==> config.mk <==
export PLATFORM = asap7
export DESIGN_NAME = bit_pattern_serializer_flat
export DESIGN_NICKNAME = d
export VERILOG_FILES = /design/src/rtl/bit_pattern_serializer_if.sv /design/src/rtl/bit_pattern_serializer.sv /design/src/flat_wrapper.sv
export SDC_FILE = /design/constraint.sdc
export NUM_CORES = 1
export LEC_CHECK = 0
export BUFFER_PORTS_ARGS = -buffer_cell BUFx2_ASAP7_75t_R
export CAP_MARGIN = 30
export CORE_MARGIN = 0.75
export CORE_UTILIZATION = 51
export CORNER = TC
export DETAILED_ROUTE_END_ITERATION = 6
export GPL_ROUTABILITY_DRIVEN = 0
export PLACE_DENSITY = 0.88
export SKIP_CTS_REPAIR_TIMING = 1
export SLEW_MARGIN = 10
export SYNTH_ARGS = -nofsm -noshare
export SYNTH_HDL_FRONTEND = slang
export SYNTH_SLANG_ARGS = --single-unit
==> constraint.sdc <==
# times in ps, capacitances in fF
create_clock -name clk -period 280 [get_ports clk]
set_input_delay 28 -clock clk [delete_from_list [all_inputs] [get_ports clk]]
set_output_delay 28 -clock clk [all_outputs]
set_load 0.5 [all_outputs]
==> src/rtl/bit_pattern_serializer_if.sv <==
// Load handshake and serial output bundle for bit_pattern_serializer.
// master drives patterns and control; slave (the serializer) drives the bit stream.
interface bit_pattern_serializer_if #(
  parameter int WIDTH = 8,
  parameter int LW    = $clog2(WIDTH + 1),
  parameter int IW    = $clog2(WIDTH)
);
  logic [WIDTH-1:0] load_data;
  logic [LW-1:0]    load_len;
  logic             load_valid;
  logic             load_ready;
  logic             loop;
  logic             abort;
  logic             x;
  logic             x_valid;
  logic             busy;
  logic [IW-1:0]    bit_index;

  modport master (
    output load_data, load_len, load_valid, loop, abort,
    input  load_ready, x, x_valid, busy, bit_index
  );

  modport slave (
    input  load_data, load_len, load_valid, loop, abort,
    output load_ready, x, x_valid, busy, bit_index
  );
endinterface

==> src/rtl/bit_pattern_serializer.sv <==
// Parallel-to-serial pattern source, MSB first, DIV clocks per bit; first x_valid 1 cycle after accept.
// load_ready only in IDLE, loads offered while busy are ignored (never stalls); abort ends a burst next edge.
module bit_pattern_serializer #(
  parameter int WIDTH = 8,
  parameter int DIV   = 4,
  parameter int LW    = $clog2(WIDTH + 1),
  parameter int IW    = $clog2(WIDTH)
) (
  input logic                     clk,
  input logic                     reset,
  bit_pattern_serializer_if.slave bus
);
  localparam int              DW       = (DIV > 1) ? $clog2(DIV) : 1;
  localparam logic [DW-1:0]   DIV_LAST = DW'(DIV - 1);
  localparam logic [LW-1:0]   WIDTH_L  = LW'(WIDTH);

  typedef enum logic {IDLE, SHIFT} state_t;

  state_t           state_q, state_n;
  logic [WIDTH-1:0] pat_q, pat_n;
  logic [IW-1:0]    last_q, last_n;
  logic [IW-1:0]    bcnt_q, bcnt_n;
  logic [DW-1:0]    dcnt_q, dcnt_n;
  logic [LW-1:0]    eff_len;
  logic [IW-1:0]    eff_last;

  // Zero or oversize lengths fall back to the full pattern width.
  always_comb begin
    eff_len  = ((bus.load_len == '0) || (bus.load_len > WIDTH_L)) ? WIDTH_L : bus.load_len;
    eff_last = IW'(eff_len - LW'(1));
  end

  always_comb begin
    state_n = state_q;
    pat_n   = pat_q;
    last_n  = last_q;
    bcnt_n  = bcnt_q;
    dcnt_n  = dcnt_q;
    case (state_q)
      IDLE: begin
        if (bus.load_valid && bus.load_ready) begin
          state_n = SHIFT;
          pat_n   = bus.load_data;
          last_n  = eff_last;
          bcnt_n  = eff_last;
          dcnt_n  = '0;
        end
      end
      SHIFT: begin
        if (bus.abort) begin
          state_n = IDLE;
        end else if (dcnt_q != DIV_LAST) begin
          dcnt_n = dcnt_q + DW'(1);
        end else begin
          dcnt_n = '0;
          if (bcnt_q != '0) begin
            bcnt_n = bcnt_q - IW'(1);
          end else if (bus.loop) begin
            bcnt_n = last_q;
          end else begin
            state_n = IDLE;
          end
        end
      end
      default: state_n = IDLE;
    endcase
  end

  // Outputs are registered from next-state values so they line up with the state they describe.
  always_ff @(posedge clk or posedge reset) begin
    if (reset) begin
      state_q        <= IDLE;
      pat_q          <= '0;
      last_q         <= '0;
      bcnt_q         <= '0;
      dcnt_q         <= '0;
      bus.load_ready <= 1'b1;
      bus.x          <= 1'b0;
      bus.x_valid    <= 1'b0;
      bus.busy       <= 1'b0;
      bus.bit_index  <= '0;
    end else begin
      state_q        <= state_n;
      pat_q          <= pat_n;
      last_q         <= last_n;
      bcnt_q         <= bcnt_n;
      dcnt_q         <= dcnt_n;
      bus.load_ready <= (state_n == IDLE);
      bus.busy       <= (state_n == SHIFT);
      bus.x          <= (state_n == SHIFT) && pat_n[bcnt_n];
      bus.x_valid    <= (state_n == SHIFT) && (dcnt_n == '0);
      bus.bit_index  <= (state_n == SHIFT) ? bcnt_n : '0;
    end
  end
endmodule

==> src/flat_wrapper.sv <==
// flat-port wrapper written by rule: the top's interface ports become plain ports
module bit_pattern_serializer_flat 
#(
  parameter int WIDTH = 8,
  parameter int DIV   = 4,
  parameter int LW    = $clog2(WIDTH + 1),
  parameter int IW    = $clog2(WIDTH)
)
  (clk, reset, bus_load_data, bus_load_len, bus_load_valid, bus_loop, bus_abort, bus_load_ready, bus_x, bus_x_valid, bus_busy, bus_bit_index);
  bit_pattern_serializer_if #(.WIDTH(WIDTH), .LW(LW), .IW(IW)) bus_i ();
  input logic clk;
  input logic reset;
  input wire logic [$bits(bus_i.load_data)-1:0] bus_load_data;
  input wire logic [$bits(bus_i.load_len)-1:0] bus_load_len;
  input wire logic [$bits(bus_i.load_valid)-1:0] bus_load_valid;
  input wire logic [$bits(bus_i.loop)-1:0] bus_loop;
  input wire logic [$bits(bus_i.abort)-1:0] bus_abort;
  output wire logic [$bits(bus_i.load_ready)-1:0] bus_load_ready;
  output wire logic [$bits(bus_i.x)-1:0] bus_x;
  output wire logic [$bits(bus_i.x_valid)-1:0] bus_x_valid;
  output wire logic [$bits(bus_i.busy)-1:0] bus_busy;
  output wire logic [$bits(bus_i.bit_index)-1:0] bus_bit_index;
  assign bus_i.load_data = bus_load_data;
  assign bus_i.load_len = bus_load_len;
  assign bus_i.load_valid = bus_load_valid;
  assign bus_i.loop = bus_loop;
  assign bus_i.abort = bus_abort;
  assign bus_load_ready = bus_i.load_ready;
  assign bus_x = bus_i.x;
  assign bus_x_valid = bus_i.x_valid;
  assign bus_busy = bus_i.busy;
  assign bus_bit_index = bus_i.bit_index;
  bit_pattern_serializer #(.WIDTH(WIDTH), .DIV(DIV), .LW(LW), .IW(IW)) u_core (.clk(clk), .reset(reset), .bus(bus_i));
endmodule
==> results.ini <==
[floorplan]
initial_utilization=0.528
pin_count=24
core_um2=36.2
dieArea_um2=58.1
fp.dieW_um=7.62
num_rows=22
die_h_um=7.62

[sta]
period_needed_ps=282
skew_ps=4.13
worst_slew_pin_slew_ps=124
post-route-period-util=1.01
final.setup.worst_slack_ps=-2.20
whs_ps=-0.720
rsz0062_at_grt=yes
maxSlewViolCount=0
finalHoldViolCount=1
setup_viol=1
max-slew-margin-rel=0.611
clock.fmax_mhz=3540

[place]
dpl-instance-area_um2=24.2
hpwl_um=295
portBuffers=23

[cells_and_area]
design_area_um2=24.8
multi_input_area_um2=8.68
final_common_cell=BUFx2
diodes=0
final_nets=220
seq_area_um2=8.72
areaGrowthSynthToFinish_pct=29.9
drive_gt1_frac=0.342
fillers=207
final_cell_mix=BUFx2, INVx1, DFFASRHQNx1, TIEHIx1, BUFx3

[synthesis]
syn_area_um2=19.1
yosysUniqueCellTypes=32
avgSynthCellArea_um2=0.138
synth_seq_cells=23
synthCells=139
ys_seq_area_frac=0.456
yosysWarnings=1

[outcome]
violations=hold timing, setup timing
status=finished with violations

[setup_path]
criticalPathCategory=reg -> reg
cp.required_ps=314
end_kind=register
crit_path_max_fanout=15
timing.rr.start=u_core.bus.busy
critPathLaunch=u_core.bus.busy
start_kind=register
arrival_ps=316

[grt]
track_usage=0.0814
grt_pass1_wl_um=620
grt_pass1_vias=1480
grt_max_degree=16
overflow=0

[clocking]
cts_root_buf=BUFx2
cts.sinks=23
htree_levels=1
clk_latency_ps=49
cts_buffers=3
cts_tree=done
clk_path_buf_depth=2
cts.clk_slew.worst_paths_ps=38

[detailed_routing]
drc_errors=0
routedWlPerCell_um=1.47
m3WireLength_um=195
dr_wl_m4_um=32
wl_m2_um=123
initialDrtViolationCount=29
dr.pass1.iters=3
ant_nets=0
vias=1519
finalWirelength_um=362
via_per_inst=6.17

[pwr]
power.density_nw_per_um2=21000
p_leak_nw=17.0
peakVddDrop_mv=6.63

[hold_path]
hp-class=in -> async

[job]
drv_cap=0

==> routing by layer <==
metal,global-route usage,vias up
M1,-,591
M5,0.0205,2
M7,0,-
M4,0.0187,17
M6,0,0
M3,0.188,100
M2,0.165,809
==> flip-flops by register name, indices dropped and copies added, names as in the netlist <==
register / cells
u_core.bus.bit_index: 3
u_core.dcnt_q: 2
u_core.bus.x_valid: 1
u_core.pat_q: 8
u_core.bcnt_q: 3
u_core.bus.load_ready: 1
u_core.last_q: 3
u_core.bus.busy: 1
u_core.bus.x: 1
==> kinds of logic after synthesis <==
logic type                after synthesis  share of synthesized area
AOI/OAI and AO/OA                      37                      0.210
xor gates and xnor gates                1                    0.00838
buffers and inverters                  31                     0.0884
DFF                                    23                      0.456
other                                   1                    0.00229
and+or+nand+nor                        46                      0.235
==> power by group <==
group	internal (W)	switching, W	leakage, nW
combinational	0.000147	0.000139	12.6
sequential	0.000156	0.0000237	3.98
clock	0.0000260	0.0000288	0.512
==> worst paths after layout <==
kind | endpoint | slack (ps) | cells past startpoint
min reg2reg | u_core.last_q[0] | 58 | 1
max reg2reg | u_core.bus.x | -2 | 6
max in group asynchronous | u_core.pat_q[2] | 203 | 3
max | u_core.bus.x | -2 | 6
min in group clk | u_core.pat_q[4] | 8 | 3
min | u_core.bcnt_q[0] | -0.7 | 2
==> synthesized netlist by cell type <==
cell type     n  area share
AO32x1        1      0.0061
OR3x2         1      0.0053
BUFx3         3       0.014
OA21x2        6       0.032
OR5x1         1      0.0061
AND4x1       13       0.069
AO33x2        1      0.0076
OR4x1         1      0.0053
AND5x1        3       0.018
AOI21x1       4       0.024
INVx2         1      0.0030
AND2x2        3       0.014
OR3x1        10       0.046
OR2x2         2      0.0091
NOR3x1        1      0.0084
OAI21x1       8       0.049
XNOR2x2       1      0.0084
AO21x1       12       0.055
AND3x1        4       0.018
NAND2x1       4       0.018
OA211x2       2       0.012
OA31x2        1       0.011
BUFx6f        1      0.0076
TIEHIx1       1      0.0023
DFFASRHQNx1  23        0.46
OA33x2        1      0.0076
AO21x2        1      0.0053
INVx3         1      0.0038
BUFx2         2      0.0076
NAND2x2       1      0.0076
INVx1        23       0.053
NOR2x1        2      0.0091
==> final cells by class <==
cell class	instances	area share
repair buffers	43	0.145
well taps	44	0.0516
inverters	25	0.0458
flip-flops and latches	23	0.351
tie cells	23	0.0405
multi-input cells	84	0.349
clock buffers	4	0.0170
==> stage by stage <==
step	cells	total power [W]	setup WS [ps]	setup TNS, ps	utilization
after detailed placement	240	0.000464	-0.604	-0.604	0.669
final	246	0.000521	-2.20	-2.20	0.685
after global routing	246	0.000540	-9.41	-9.41	0.685
after CTS	244	0.000516	-3.07	-3.07	0.681
after floorplan	161	0.000388	-22.0	-22.0	-
after global placement	240	0.000458	2.22	0	0.669
==> critical path: stages (launching register included) <==
cell	delay (ps)
DFFASRHQNx1	78
BUFx6f	33
OR3x1	33
OA33x2	43
NAND2x1	17
AND4x1	34
OA31x2	27
Note: power is estimated with default switching activity, not from simulation.
